**src/rtl/keypad_pkg.sv**
```systemverilog
// Shared types, constants and helpers for the 4x4 matrix keypad scanner.
package keypad_pkg;

    typedef enum logic [1:0] {
        SCAN     = 2'd0,
        DEBOUNCE = 2'd1,
        HELD     = 2'd2,
        RELEASE  = 2'd3
    } state_t;

    localparam logic [3:0] COL_RESET = 4'b1110;
    localparam logic [3:0] ROWS_IDLE = 4'hF;

    // Index of the lowest active-low row; rows with a lower index win ties.
    function automatic logic [1:0] first_low(input logic [3:0] row);
        logic [1:0] idx;
        if (!row[0]) begin
            idx = 2'd0;
        end else if (!row[1]) begin
            idx = 2'd1;
        end else if (!row[2]) begin
            idx = 2'd2;
        end else begin
            idx = 2'd3;
        end
        return idx;
    endfunction

endpackage

```
**src/rtl/keypad_if.sv**
```systemverilog
// Keypad pad signals plus the decoded key report, grouped for the scanner port.
interface keypad_if;
    import keypad_pkg::*;

    logic [3:0] row;
    logic [3:0] col;
    logic [3:0] key_code;
    logic       key_valid;
    logic       key_held;

    modport master (
        input  row,
        output col,
        output key_code,
        output key_valid,
        output key_held
    );

    modport slave (
        output row,
        input  col,
        input  key_code,
        input  key_valid,
        input  key_held
    );

endinterface

```
**src/rtl/keypad_col_ring.sv**
```systemverilog
// Active-low one-hot column driver that rotates one position per advance.
module keypad_col_ring
    import keypad_pkg::*;
(
    input  logic       clk,
    input  logic       reset,
    input  logic       advance,
    output logic [3:0] col,
    output logic [1:0] col_idx
);

    logic [3:0] ring_r;
    logic [1:0] idx_r;

    // Rotate the driven column; the index tracks the position of the low bit.
    always_ff @(posedge clk) begin
        if (reset) begin
            ring_r <= COL_RESET;
            idx_r  <= 2'd0;
        end else if (advance) begin
            ring_r <= {ring_r[2:0], ring_r[3]};
            idx_r  <= idx_r + 2'd1;
        end else begin
            ring_r <= ring_r;
            idx_r  <= idx_r;
        end
    end

    assign col     = ring_r;
    assign col_idx = idx_r;

endmodule

```
**src/rtl/keypad_scanner.sv**
```systemverilog
// 4x4 keypad scanner: row synchroniser, scan-tick divider, debounce FSM.
// Optional auto-repeat of key_valid while a key is held: define KEYPAD_REPEAT_EN.
module keypad_scanner
    import keypad_pkg::*;
#(
    parameter int SCAN_DIV       = 1000,
    parameter int DEBOUNCE_TICKS = 4,
    parameter int REPEAT_TICKS   = 250
) (
    input logic       clk,
    input logic       reset,
    keypad_if.master  kif
);

    localparam int DIV_W = $clog2(SCAN_DIV);
    localparam int DEB_W = $clog2(DEBOUNCE_TICKS + 1);
    localparam logic [DIV_W-1:0] DIV_LAST = DIV_W'(SCAN_DIV - 1);
    localparam logic [DEB_W-1:0] DEB_DONE = DEB_W'(DEBOUNCE_TICKS);
    localparam logic [DEB_W-1:0] DEB_ONE  = DEB_W'(1);

    if (SCAN_DIV < 2 || DEBOUNCE_TICKS < 1 || REPEAT_TICKS < 1) begin : g_param_check
        $error("keypad_scanner: parameter out of range");
    end

    logic [3:0]       row_meta_r;
    logic [3:0]       row_sync_r;
    logic [DIV_W-1:0] div_cnt_r;
    logic             tick_s;

    state_t           state_r, state_s;
    logic [DEB_W-1:0] deb_r, deb_s, deb_inc_s;
    logic [1:0]       row_idx_r, row_idx_s;
    logic [3:0]       key_code_r, key_code_s;
    logic             key_valid_r, key_valid_s;
    logic             key_held_r, key_held_s;
    logic             accept_s;
    logic             advance_s;
    logic             row_low_s;
    logic [1:0]       col_idx_s;
    logic [3:0]       col_s;

    keypad_col_ring u_col_ring (
        .clk     (clk),
        .reset   (reset),
        .advance (advance_s),
        .col     (col_s),
        .col_idx (col_idx_s)
    );

    // Two-flop synchroniser for the asynchronous rows; idle (all high) out of reset.
    always_ff @(posedge clk) begin
        if (reset) begin
            row_meta_r <= ROWS_IDLE;
            row_sync_r <= ROWS_IDLE;
        end else begin
            row_meta_r <= kif.row;
            row_sync_r <= row_meta_r;
        end
    end

    // Scan-tick divider: one tick per SCAN_DIV cycles, giving columns time to settle.
    always_ff @(posedge clk) begin
        if (reset) begin
            div_cnt_r <= '0;
        end else if (tick_s) begin
            div_cnt_r <= '0;
        end else begin
            div_cnt_r <= div_cnt_r + DIV_W'(1);
        end
    end

    assign tick_s    = (div_cnt_r == DIV_LAST);
    assign deb_inc_s = deb_r + DEB_ONE;
    assign row_low_s = ~row_sync_r[row_idx_r];

    // Next-state logic; only the latched row matters once a column is frozen.
    always_comb begin
        state_s    = state_r;
        deb_s      = deb_r;
        row_idx_s  = row_idx_r;
        key_code_s = key_code_r;
        key_held_s = key_held_r;
        accept_s   = 1'b0;
        advance_s  = 1'b0;
        if (tick_s) begin
            case (state_r)
                SCAN: begin
                    if (row_sync_r == ROWS_IDLE) begin
                        advance_s = 1'b1;
                    end else begin
                        row_idx_s = first_low(row_sync_r);
                        deb_s     = DEB_ONE;
                        if (DEB_ONE == DEB_DONE) begin
                            key_code_s = {row_idx_s, col_idx_s};
                            accept_s   = 1'b1;
                            key_held_s = 1'b1;
                            state_s    = HELD;
                        end else begin
                            state_s = DEBOUNCE;
                        end
                    end
                end
                DEBOUNCE: begin
                    if (row_low_s) begin
                        deb_s = deb_inc_s;
                        if (deb_inc_s == DEB_DONE) begin
                            key_code_s = {row_idx_r, col_idx_s};
                            accept_s   = 1'b1;
                            key_held_s = 1'b1;
                            state_s    = HELD;
                        end else begin
                            state_s = DEBOUNCE;
                        end
                    end else begin
                        state_s   = SCAN;
                        advance_s = 1'b1;
                    end
                end
                HELD: begin
                    if (!row_low_s) begin
                        deb_s = DEB_ONE;
                        if (DEB_ONE == DEB_DONE) begin
                            key_held_s = 1'b0;
                            advance_s  = 1'b1;
                            state_s    = SCAN;
                        end else begin
                            state_s = RELEASE;
                        end
                    end else begin
                        state_s = HELD;
                    end
                end
                RELEASE: begin
                    if (!row_low_s) begin
                        deb_s = deb_inc_s;
                        if (deb_inc_s == DEB_DONE) begin
                            key_held_s = 1'b0;
                            advance_s  = 1'b1;
                            state_s    = SCAN;
                        end else begin
                            state_s = RELEASE;
                        end
                    end else begin
                        // Release bounce: resume holding without reporting a new key.
                        state_s = HELD;
                    end
                end
                default: begin
                    state_s    = SCAN;
                    key_held_s = 1'b0;
                end
            endcase
        end else begin
            state_s = state_r;
        end
    end

`ifdef KEYPAD_REPEAT_EN
    localparam int REP_W = $clog2(REPEAT_TICKS + 1);
    localparam logic [REP_W-1:0] REP_DONE = REP_W'(REPEAT_TICKS);

    logic [REP_W-1:0] rep_cnt_r, rep_cnt_s, rep_inc_s;
    logic             held_entry_s;
    logic             held_tick_s;
    logic             repeat_pulse_s;

    assign held_entry_s = (state_s == HELD) && (state_r != HELD);
    assign held_tick_s  = tick_s && (state_r == HELD) && (state_s == HELD);
    assign rep_inc_s    = rep_cnt_r + REP_W'(1);

    // Repeat counter restarts on every entry to HELD, including a release bounce.
    always_comb begin
        rep_cnt_s      = rep_cnt_r;
        repeat_pulse_s = 1'b0;
        if (held_entry_s) begin
            rep_cnt_s = '0;
        end else if (held_tick_s) begin
            if (rep_inc_s == REP_DONE) begin
                rep_cnt_s      = '0;
                repeat_pulse_s = 1'b1;
            end else begin
                rep_cnt_s = rep_inc_s;
            end
        end else begin
            rep_cnt_s = rep_cnt_r;
        end
    end

    // Repeat counter register.
    always_ff @(posedge clk) begin
        if (reset) begin
            rep_cnt_r <= '0;
        end else begin
            rep_cnt_r <= rep_cnt_s;
        end
    end

    assign key_valid_s = accept_s | repeat_pulse_s;
`else
    assign key_valid_s = accept_s;
`endif

    // FSM state and registered outputs.
    always_ff @(posedge clk) begin
        if (reset) begin
            state_r     <= SCAN;
            deb_r       <= '0;
            row_idx_r   <= 2'd0;
            key_code_r  <= 4'd0;
            key_valid_r <= 1'b0;
            key_held_r  <= 1'b0;
        end else begin
            state_r     <= state_s;
            deb_r       <= deb_s;
            row_idx_r   <= row_idx_s;
            key_code_r  <= key_code_s;
            key_valid_r <= key_valid_s;
            key_held_r  <= key_held_s;
        end
    end

    assign kif.col       = col_s;
    assign kif.key_code  = key_code_r;
    assign kif.key_valid = key_valid_r;
    assign kif.key_held  = key_held_r;

endmodule

```
**src/flat_wrapper.sv**
```systemverilog
// flat-port wrapper written by rule: the top's interface ports become plain ports
module keypad_scanner_flat import keypad_pkg::*;
#(
    parameter int SCAN_DIV       = 1000,
    parameter int DEBOUNCE_TICKS = 4,
    parameter int REPEAT_TICKS   = 250
)
  (clk, reset, kif_row, kif_col, kif_key_code, kif_key_valid, kif_key_held);
  keypad_if kif_i ();
  input logic clk;
  input logic reset;
  input wire logic [$bits(kif_i.row)-1:0] kif_row;
  output wire logic [$bits(kif_i.col)-1:0] kif_col;
  output wire logic [$bits(kif_i.key_code)-1:0] kif_key_code;
  output wire logic [$bits(kif_i.key_valid)-1:0] kif_key_valid;
  output wire logic [$bits(kif_i.key_held)-1:0] kif_key_held;
  assign kif_i.row = kif_row;
  assign kif_col = kif_i.col;
  assign kif_key_code = kif_i.key_code;
  assign kif_key_valid = kif_i.key_valid;
  assign kif_key_held = kif_i.key_held;
  keypad_scanner #(.SCAN_DIV(SCAN_DIV), .DEBOUNCE_TICKS(DEBOUNCE_TICKS), .REPEAT_TICKS(REPEAT_TICKS)) u_core (.clk(clk), .reset(reset), .kif(kif_i));
endmodule
```
**config.mk**
```make
export PLATFORM = asap7
export DESIGN_NAME = keypad_scanner_flat
export DESIGN_NICKNAME = d
export VERILOG_FILES = /design/src/rtl/keypad_pkg.sv /design/src/rtl/keypad_if.sv /design/src/rtl/keypad_col_ring.sv /design/src/rtl/keypad_scanner.sv /design/src/flat_wrapper.sv
export SDC_FILE = /design/constraint.sdc
export NUM_CORES = 1
export LEC_CHECK = 0
export ABC_CLOCK_PERIOD_IN_PS = 375
export BUFFER_PORTS_ARGS = -buffer_cell BUFx2_ASAP7_75t_R
export CORE_UTILIZATION = 55
export CORNER = TC
export CTS_CLUSTER_SIZE = 40
export DETAILED_ROUTE_END_ITERATION = 7
export GPL_TIMING_DRIVEN = 0
export PLACE_DENSITY = 0.76
export SKIP_LAST_GASP = 1
export SYNTH_ARGS = -nofsm -noshare
export SYNTH_HDL_FRONTEND = slang
export SYNTH_HIERARCHICAL = 1
export SYNTH_MINIMUM_KEEP_SIZE = 0
export SYNTH_SLANG_ARGS = --single-unit
```
**constraint.sdc**
```tcl
# times in ps, capacitances in fF
create_clock -name clk -period 375 [get_ports clk]
set_input_delay 56.25 -clock clk [delete_from_list [all_inputs] [get_ports clk]]
set_output_delay 56.25 -clock clk [all_outputs]
set_load 1 [all_outputs]
```
==> impl_summary.txt, run 1 <==
----------------------------------------------------
[Setup path]
  CP arrival ... 357 ps
  Element type at the critical path start ... flop
  Worst Path Max Fanout ... 8
  Worst path required time ... 413 ps
  Critical path start-end classification ... flop to flop
  Crit path capture type ... flop

[Status]
  Outcome ... complete, no violations

[Power]
  Combinational group share of total power ... 5.7%
  Switching share of total power ... 23.8%
  Sequential fraction of design power ... 58.8%
  Clock share of power ... 35.5%
  Final Total Pwr ... 0.203 mW
  Internal power ... 0.154 mW
  Power per cell area ... 7270 mW/mm²
  Power dissipated by switching net loads ... 0.0481 mW
  Peak VDD IR ... 1800 µV
  Static leakage ... 26.2 nW

[Logic synthesis]
  Synthesized area ... 24.6 µm²
  Most instantiated library cell after synthesis ... DFFHQNx1_ASAP7_75t_R
  Top cell type by total area after synthesis ... DFFHQNx1_ASAP7_75t_R
  Area share of the leading cell type in the synthesized netlist ... 43.9%
  Total nets after synthesis ... 195
  Count of state elements after synthesis ... 37
  Number of library cell types mapped by synthesis ... 29
  Post-Syn Area per Cell ... 0.130 µm²
  Post-synth top flop ... DFFHQNx1_ASAP7_75t_R
  Top post-synthesis cells by area ... DFFHQNx1_ASAP7_75t_R 44%, NAND2x1_ASAP7_75t_R 7.5%, OA211x2_ASAP7_75t_R 5.7%
  Leading cell types by count after synthesis ... 37 x DFFHQNx1_ASAP7_75t_R, 25 x INVx1_ASAP7_75t_R, 21 x NAND2x1_ASAP7_75t_R, 12 x OA211x2_ASAP7_75t_R, 11 x NOR2x1_ASAP7_75t_R
  Sequential element share of the synthesized area ... 43.9%
  Async S/R FF share, synth ... 0%
  Gate count of the mapped netlist ... 189
  Synth Warn # ... 34

[Die]
  Overall die area ... 75.4 µm²
  Top Ports ... 16
  Effective utilization at floorplan ... 57.1%
  Floorplan Core Area ... 43.0 µm²
  Floorplan die height ... 8.69 µm
  Num rows ... 24
  Die W ... 8.69 µm

[Routing]
  Pre-Repair DR Iteration Count ... 2
  Number of vias per cell after detailed routing ... 6.13
  Highest metal layer with signal wires ... M5
  Post-detailed-route count of antenna-violating nets ... 0
  Post-route M2 wirelength ... 151 µm
  M4 routed wirelength ... 31 µm
  Iter 0 DRT Violations ... 10
  Wirelength per Cell ... 1.41 µm
  Drt total wl ... 367 µm
  Remaining design rule violation count ... 0
  Number of vias after detailed routing ... 1595
  Routed M3 length ... 174 µm

[Timing]
  Setup Viol. Count Final ... 0
  Fmax ... 3140 MHz
  Layout Skew ... 6.35 ps
  Max Slew Vio Count ... 0
  Shortest period the worst path allows ... 319 ps
  Max-slew headroom ... 81.1%
  Setup repair after global routing missed its margin ... false
  Fin Setup TNS ... 0 ps
  Final critical-path share of the clock period ... 84.9%
  Worst-Margin Slew ... 60.4 ps
  Final Hold Violating Endpoints ... 0

[Global routing]
  Global-route wire length before repair ... 629 µm
  Global-route congestion overflow total ... 0
  Largest net degree at the start of global routing ... 13
  Number of global-route vias before repair ... 1504
  GR Util All Layers ... 6.52%

[Clock tree]
  Deepest level of the CTS H-tree ... 2
  Clock latency reported for the late side of the worst-skew pair ... 55 ps
  Clock Root Buffer ... BUFx2_ASAP7_75t_R
  Cts-stage hold buffer count ... 0
  Post-CTS setup buffers ... 0
  Clock transition at the registers of the reported paths ... 39 ps
  Maximum clock insertion buffer count ... 2
  Clock tree from TritonCTS ... done
  Number of sinks driven by the clock tree ... 37
  Cells resized by post-CTS repair ... 0
  Number of buffers created by CTS ... 5

[Hold path]
  Path type of the worst min-delay path ... input port to flop

[Cells and area]
  Count of inserted antenna diode cells ... 0
  Synthesis-to-layout area growth ... 13.3%
  Share of layout cells above drive strength 1 ... 35.4%
  Post-layout net count ... 217

[Placed design]
  Routability cong. ... 0.544
  Port Buffers ... 15
  Estimated wirelength of the detail-placed design ... 277 µm

[Job]
  Max-capacitance violation count ... 0

----------------------------------------------------
## worst max-delay path: stages, from the launching register on
cell and delay [ps]:
DFFHQNx1_ASAP7_75t_R 76, NAND2x1_ASAP7_75t_R 13, OA211x2_ASAP7_75t_R 36, BUFx2_ASAP7_75t_R 28, OR2x2_ASAP7_75t_R 30, OA211x2_ASAP7_75t_R 39, BUFx6f_ASAP7_75t_R 22, AND2x2_ASAP7_75t_R 21
AO21x1_ASAP7_75t_R 24, NAND2x1_ASAP7_75t_R 11
## worst paths after layout
kind / startpoint / slack, ps / to / depth (start not counted)
worst min register to register: u_core/row_meta_r[3]$_SDFF_PP1_ / 45 / u_core/row_sync_r[3]$_SDFF_PP1_ / 1
worst max-delay path: u_core/row_idx_r[1]$_SDFFE_PP0P_ / 56 / u_core/u_col_ring/col[2]$_SDFFE_PP1P_ / 9
worst min-delay path: kif_row[3] / 20 / u_core/row_meta_r[3]$_SDFF_PP1_ / 2
worst max register to register: u_core/row_idx_r[1]$_SDFFE_PP0P_ / 56 / u_core/u_col_ring/col[2]$_SDFFE_PP1P_ / 9
## placed cells by master, fill, tap and decap left out, drive strengths merged
master / count
DFFHQN: 37
BUF: 31
INV: 27
NAND2: 21
OA211: 12
NOR2: 11
OR2: 10
AND3: 10
OR3: 9
AND2: 9
OR4: 8
AO21: 5
NOR3: 3
XOR2: 3
OA21: 3
AOI21: 2
OR5: 2
OAI21: 2
AO33: 2
AND5: 1
AND4: 1
AO32: 1
AOI211: 1
XNOR2: 1
## kinds of logic after synthesis
group	Yosys count	share of synthesized area (%)
xor+xnor	4	2.61
compound gates	28	13.0
simple gates	85	32.3
flops	37	43.9
buf+inv	35	8.24
## final cells by class
type | count | area, µm²
buffer | 9 | 0.875
clock buffer | 7 | 0.685
clock inverter | 1 | 0.102
fill | 232 | 15.2
inverter | 26 | 1.15
multi-input combinational | 117 | 11.8
sequential | 37 | 10.8
tap | 48 | 1.40
timing repair buffer | 15 | 1.09
## metrics by stage
| stage | area [µm²] | hold slack [ps] | worst slack [ps] | cells | utilization, % |
|---|---|---|---|---|---|
| 2_1_floorplan | 24.6 | 45.7 | 79.2 | 189 | - |
| 3_3_place_gp | 27.1 | 46.0 | 69.9 | 252 | 62.9 |
| 3_5_place_dp | 27.1 | 46.2 | 66.9 | 252 | 62.9 |
| 4_1_cts | 27.9 | 18.1 | 59.8 | 260 | 64.7 |
| 5_1_grt | 27.9 | 14.6 | 51.3 | 260 | 64.7 |
| 6_report | 27.9 | 19.6 | 56.5 | 260 | 64.7 |
## power by group through the flow
stage	registers [mW]	logic, mW	clock network, mW
5_1_grt	0.119	0.0120	0.0754
4_1_cts	0.119	0.0114	0.0725
3_5_place_dp	0.124	0.0114	0
3_3_place_gp	0.124	0.0112	0
6_report	0.119	0.0114	0.0719
2_1_floorplan	0.124	0.00947	0
## sequential cells by signal, indices dropped and copies added (netlist names)
register and flops:
u_core/deb_r 3, u_core/div_cnt_r 10, u_core/kif.key_code 4, u_core/kif.key_held 1
u_core/kif.key_valid 1, u_core/row_idx_r 2, u_core/row_meta_r 4, u_core/row_sync_r 4
u_core/state_r 2, u_core/u_col_ring/col 4, u_core/u_col_ring/col_idx 2
## routing by layer
layer | vias up | GRT usage, %
M2 | 830 | 14.1
M7 | - | 0
M6 | 0 | 0
M4 | 11 | 2.97
M3 | 81 | 12.6
M5 | 0 | 2.21
M1 | 673 | -
Note: power is estimated with default switching activity, not from simulation.
==> inputs of run 2 (changes only) <==
Settings changed: ABC_CLOCK_PERIOD_IN_PS 375 to 305.
Clock period 375 ps to 305 ps, I/O delays scaled along.
==> impl_summary.txt, run 2 (synthesized netlist as in run 1, its figures left out) <==
----------------------------------------------------
[Setup path]
  Slowest stage cell, crit path ... DFFHQNx1_ASAP7_75t_R
  Worst Path Max Fanout ... 8
  Reg2Reg Setup Slack ... 7 ps
  Kind of cell adding the most delay to the critical path ... compound AO/OA/AOI/OAI gates
  Critical Path, Cell by Cell ... NAND2x1 > OA211x2 > OR2x2 > OA211x2 > BUFx6f > AND2x2 > AO21x1 > NAND2x1
  Critical path start-end classification ... flop to flop
  Worst path required time ... 344 ps
  Number of buffer and inverter instances along the worst setup path ... 1
  Critical path's largest stage delay ... 76 ps
  CP arrival ... 337 ps
  Element type at the critical path start ... flop
  Crit path capture type ... flop

[Global routing]
  Global-route congestion overflow total ... 0
  GR Util All Layers ... 6.53%
  Global-route wire length before repair ... 630 µm
  Largest net degree at the start of global routing ... 13
  Number of global-route vias before repair ... 1502

[Cells and area]
  Final cell count without fillers ... 263
  Post-layout net count ... 220
  Count of inserted antenna diode cells ... 0
  Synthesis-to-layout area growth ... 14.6%
  Share of layout cells above drive strength 1 ... 36.7%
  Number of flip-flops in the largest register ... 10
  Commonest cells after routing, fill and taps aside ... 37 x DFFHQNx1_ASAP7_75t_R, 25 x INVx1_ASAP7_75t_R, 24 x BUFx2_ASAP7_75t_R
  Leading cell type in the layout, fill and taps excluded ... DFFHQNx1_ASAP7_75t_R
  Reg with most FFs ... u_core/div_cnt_r

[Routing]
  Iter 0 DRT Violations ... 13
  Pre-Repair DR Iteration Count ... 2
  Wirelength per Cell ... 1.41 µm
  Post-detailed-route count of antenna-violating nets ... 0
  Drt total wl ... 372 µm
  Number of vias after detailed routing ... 1614
  Remaining design rule violation count ... 0
  Number of vias per cell after detailed routing ... 6.14

[Timing]
  Shortest period the worst path allows ... 298 ps
  Fmax ... 3350 MHz
  Setup slack of the critical path after layout ... 6.87 ps
  Max Slew Vio Count ... 0
  Layout Skew ... 5.99 ps
  Max-slew headroom ... 80.9%
  Final critical-path share of the clock period ... 97.7%
  Worst-Margin Slew ... 61.3 ps
  Final Hold Violating Endpoints ... 0
  Setup Viol. Count Final ... 0

[Clock tree]
  Maximum clock insertion buffer count ... 2
  Number of buffers created by CTS ... 5
  Clock transition at the registers of the reported paths ... 39 ps
  Number of sinks driven by the clock tree ... 37
  Clock Root Buffer ... BUFx2_ASAP7_75t_R
  Clock tree from TritonCTS ... done
  Clock latency reported for the late side of the worst-skew pair ... 54 ps
  Cts-stage hold buffer count ... 0
  Deepest level of the CTS H-tree ... 2

[Placed design]
  Post-Place Worst Slack ... -3.09 ps
  Routability cong. ... 0.544
  Cells after DPL ... 252
  Estimated wirelength of the detail-placed design ... 277 µm
  Port Buffers ... 15

[Die]
  Overall die area ... 75.4 µm²
  Floorplan die height ... 8.69 µm
  Top Ports ... 16
  Floorplan Core Area ... 43.0 µm²
  Die W ... 8.69 µm
  Num rows ... 24
  Effective utilization at floorplan ... 57.1%

[Job]
  Max-capacitance violation count ... 0

[Status]
  Outcome ... complete, no violations

[Power]
  Peak VDD IR ... 2220 µV
  Static leakage ... 26.9 nW
  Power per cell area ... 8860 mW/mm²

[Hold path]
  Path type of the worst min-delay path ... input port to flop

----------------------------------------------------
==> run 2: cell types whose count changed in the layout (fill, tap and decap cells not counted) <==
cell               previous run  this run
BUFx2_ASAP7_75t_R            26        24
BUFx3_ASAP7_75t_R             0         5
OR3x1_ASAP7_75t_R             9         8
OR3x2_ASAP7_75t_R             0         1
==> run 2: where the power goes <==
group	switching, mW	internal [mW]
registers	0.00209	0.144
logic	0.00719	0.00759
clock network	0.0497	0.0384
==> run 2: worst reg2reg max path, stage by stage (launching register included) <==
cell and delay (ps):
DFFHQNx1_ASAP7_75t_R 76, NAND2x1_ASAP7_75t_R 13, OA211x2_ASAP7_75t_R 45, OR2x2_ASAP7_75t_R 30
OA211x2_ASAP7_75t_R 39, BUFx6f_ASAP7_75t_R 23, AND2x2_ASAP7_75t_R 22, AO21x1_ASAP7_75t_R 24
NAND2x1_ASAP7_75t_R 11
==> run 2: through the flow <==
stage,util (%),TNS [ps],hold WS [ps],total power [mW],area (µm²)
3_3_place_gp,62.9,-0.108,46.0,0.167,27.1
3_5_place_dp,62.9,-10.5,46.2,0.167,27.1
6_report,65.4,0,9.07,0.249,28.2
2_1_floorplan,-,0,45.7,0.164,24.6
4_1_cts,64.4,0,7.57,0.250,27.7
5_1_grt,65.4,-0.974,4.11,0.255,28.2
==> run 2: area by class of cell <==
cell class	instances	area, µm²
Multi-Input combinational cell	117	11.8
Sequential cell	37	10.8
Buffer	7	0.729
Timing Repair Buffer	20	1.53
Fill cell	231	14.9
Tap cell	48	1.40
Inverter	26	1.15
Clock buffer	7	0.685
Clock inverter	1	0.102
==> run 2: per-layer routing <==
layer  up-vias  GRT usage, %  wire, µm
M1         679             -         -
M2         839          14.1       152
M3          85          12.6       177
M4          11          2.97        32
M5           0          2.21         9
M6           0             0         0
M7           -             0         0
==> run 2: final timing paths <==
kind | start | to | cells after the start
setup / recovery | u_core/row_idx_r[1]$_SDFFE_PP0P_ | u_core/u_col_ring/col[2]$_SDFFE_PP1P_ | 8
hold / removal | kif_row[3] | u_core/row_meta_r[3]$_SDFF_PP1_ | 2
setup reg to reg | u_core/row_idx_r[1]$_SDFFE_PP0P_ | u_core/u_col_ring/col[2]$_SDFFE_PP1P_ | 8
hold reg to reg | u_core/row_meta_r[3]$_SDFF_PP1_ | u_core/row_sync_r[3]$_SDFF_PP1_ | 1
==> run 2: what timing repair did <==
item | 4_1_cts | 5_1_grt
resized for setup | 0 | 1
setup endpoints to repair | 4 | 7
setup buffers | 0 | 5
pin swaps | 0 | 2
==> inputs of run 3 (changes only) <==
Settings changed: CORE_UTILIZATION 55 to 59, PLACE_DENSITY 0.76 to 0.81, REMOVE_ABC_BUFFERS set to 1.
==> impl_summary.txt, run 3 (synthesized netlist as in run 1, its figures left out) <==
----------------------------------------------------
[Routing]
  Iter 0 DRT Violations ... 70
  Drt total wl ... 356 µm
  Number of vias per cell after detailed routing ... 6.20
  Number of vias after detailed routing ... 1582
  Remaining design rule violation count ... 0
  Post-detailed-route count of antenna-violating nets ... 0
  Pre-Repair DR Iteration Count ... 2
  Wirelength per Cell ... 1.40 µm

[Timing]
  Setup slack of the critical path after layout ... 5.01 ps
  Final Hold Violating Endpoints ... 0
  Setup Viol. Count Final ... 0
  Max Slew Vio Count ... 0
  Final critical-path share of the clock period ... 98.4%
  Setup repair after global routing missed its margin ... false
  Max-slew headroom ... 53.7%
  Fmax ... 3330 MHz
  Worst-Margin Slew ... 148 ps
  Final hold slack ... 7.33 ps
  Layout Skew ... 4.89 ps
  Shortest period the worst path allows ... 300 ps

[Hold path]
  Destination of the worst hold path ... u_core/row_meta_r[1]$_SDFF_PP1_
  Count of cells along the worst hold path ... 2
  Path type of the worst min-delay path ... input port to flop
  Source of the worst hold timing path ... kif_row[1]

[Setup path]
  Number of buffer and inverter instances along the worst setup path ... 1
  Critical Path, Cell by Cell ... NAND2x1 > OA211x2 > OR2x2 > OA211x2 > BUFx6f > XNOR2x2 > AND2x2
  Setup crit start ... u_core/row_sync_r[0]$_SDFF_PP1_
  CP Depth ... 7
  Worst Path Max Fanout ... 7
  Most numerous cell on the critical path ... OA211x2_ASAP7_75t_R
  Crit Reg-Reg Endpoint ... u_core/u_col_ring/col_idx[0]$_SDFFE_PP0P_
  Element type at the critical path start ... flop
  Critical path start-end classification ... flop to flop
  Crit path capture type ... flop
  Slowest stage cell, crit path ... DFFHQNx1_ASAP7_75t_R
  Worst path required time ... 348 ps
  Critical path's largest stage delay ... 72 ps
  Kind of cell adding the most delay to the critical path ... compound AO/OA/AOI/OAI gates
  Critical register-to-register path startpoint ... u_core/row_sync_r[0]$_SDFF_PP1_
  Reg2Reg Setup Slack ... 5 ps
  FF-to-FF path depth ... 7
  CP arrival ... 343 ps

[Cells and area]
  Reg with most FFs ... u_core/div_cnt_r
  Area taken by flip-flops and latches ... 10.8 µm²
  Commonest cells after routing, fill and taps aside ... 37 x DFFHQNx1_ASAP7_75t_R, 25 x INVx1_ASAP7_75t_R, 21 x NAND2x1_ASAP7_75t_R
  Leading cell type in the layout, fill and taps excluded ... DFFHQNx1_ASAP7_75t_R
  Post-layout net count ... 214
  Share of layout cells above drive strength 1 ... 35.9%
  Count of inserted antenna diode cells ... 0
  Fill count ... 183
  Synthesis-to-layout area growth ... 11.4%
  Number of flip-flops in the largest register ... 10
  Footprint of the multi-input gates ... 11.8 µm²

[Clock tree]
  Clock Root Buffer ... BUFx2_ASAP7_75t_R
  Clock latency reported for the late side of the worst-skew pair ... 54 ps
  Cts-stage hold buffer count ... 0
  Clock tree from TritonCTS ... done
  Maximum clock insertion buffer count ... 2
  Number of sinks driven by the clock tree ... 37
  Number of buffers created by CTS ... 5
  Deepest level of the CTS H-tree ... 2
  Clock transition at the registers of the reported paths ... 37 ps

[Global routing]
  Number of global-route vias before repair ... 1455
  Global-route wire length before repair ... 608 µm
  Global-route congestion overflow total ... 0
  GR Util All Layers ... 6.77%
  Largest net degree at the start of global routing ... 23

[Die]
  Top Ports ... 16
  Die W ... 8.45 µm
  Floorplan Core Area ... 39.9 µm²
  Effective utilization at floorplan ... 61.6%
  Floorplan die height ... 8.45 µm
  Num rows ... 23
  Overall die area ... 71.5 µm²

[Placed design]
  Post-Place Worst Slack ... -11.5 ps
  Port Buffers ... 15
  Routability cong. ... 0.496
  Estimated wirelength of the detail-placed design ... 266 µm

[Status]
  Outcome ... complete, no violations

[Power]
  Peak VDD IR ... 2730 µV
  Power per cell area ... 8560 mW/mm²
  Static leakage ... 25.6 nW

[Job]
  Max-capacitance violation count ... 0

----------------------------------------------------
run 3: cell types whose count changed in the layout (fill, tap and decap cells not counted), sizes merged:
cell  previous run  this run
INV             27        29
BUF             34        26
run 3: through the flow:
stage,cell area (µm²),instances,util [%],power (mW),setup TNS [ps]
finish,27.4,255,68.7,0.234,0
CTS,26.9,250,67.4,0.234,0
global route,27.4,255,68.7,0.240,0
global placement,26.1,241,65.5,0.166,-32.3
floorplan,23.7,180,-,0.163,0
detailed placement,26.1,241,65.5,0.166,-41.8
run 3: report_power, final:
| group | switching (mW) | internal [mW] | leakage (nW) |
|---|---|---|---|
| Sequential | 0.00167 | 0.144 | 8.11 |
| Combinational | 0.00731 | 0.00722 | 16.8 |
| Clock | 0.0520 | 0.0218 | 0.648 |
run 3: worst max-delay path by stage:
| stage | endpoint | slack (ps) |
|---|---|---|
| 2_1_floorplan | u_core/kif.key_code[0]$_SDFFE_PP0P_ | 5 |
| 3_3_place_gp | u_core/kif.key_code[0]$_SDFFE_PP0P_ | -8 |
| 3_5_place_dp | u_core/kif.key_code[1]$_SDFFE_PP0P_ | -11 |
| 4_1_cts | u_core/kif.key_code[1]$_SDFFE_PP0P_ | 1 |
| 5_1_grt | u_core/u_col_ring/col[1]$_SDFFE_PP1P_ | 0.04 |
| 6_report | u_core/u_col_ring/col_idx[0]$_SDFFE_PP0P_ | 5 |
run 3: cell type report:
cell class	instances	share of cell area, %
clock inverter	3	0.958
multi-input combinational	117	43.1
timing repair buffer	21	6.12
inverter	26	4.20
clock buffer	5	1.33
tap	46	4.90
sequential	37	39.4
run 3: layer usage:
metal  wire length (µm)  GRT usage [%]  vias up
M3                  172           12.6       70
M1                    -              -      667
M5                    9           2.27        0
M2                  142           14.8      829
M7                    0              0        -
M6                    0              0        0
M4                   32           3.66       16
run 3: timing repair:
item,in CTS,in global routing
pin swaps,0,2
endpoints found under the setup margin,4,5
hold endpoints to repair,0,0
gates resized for setup,2,1
setup buffers,1,5
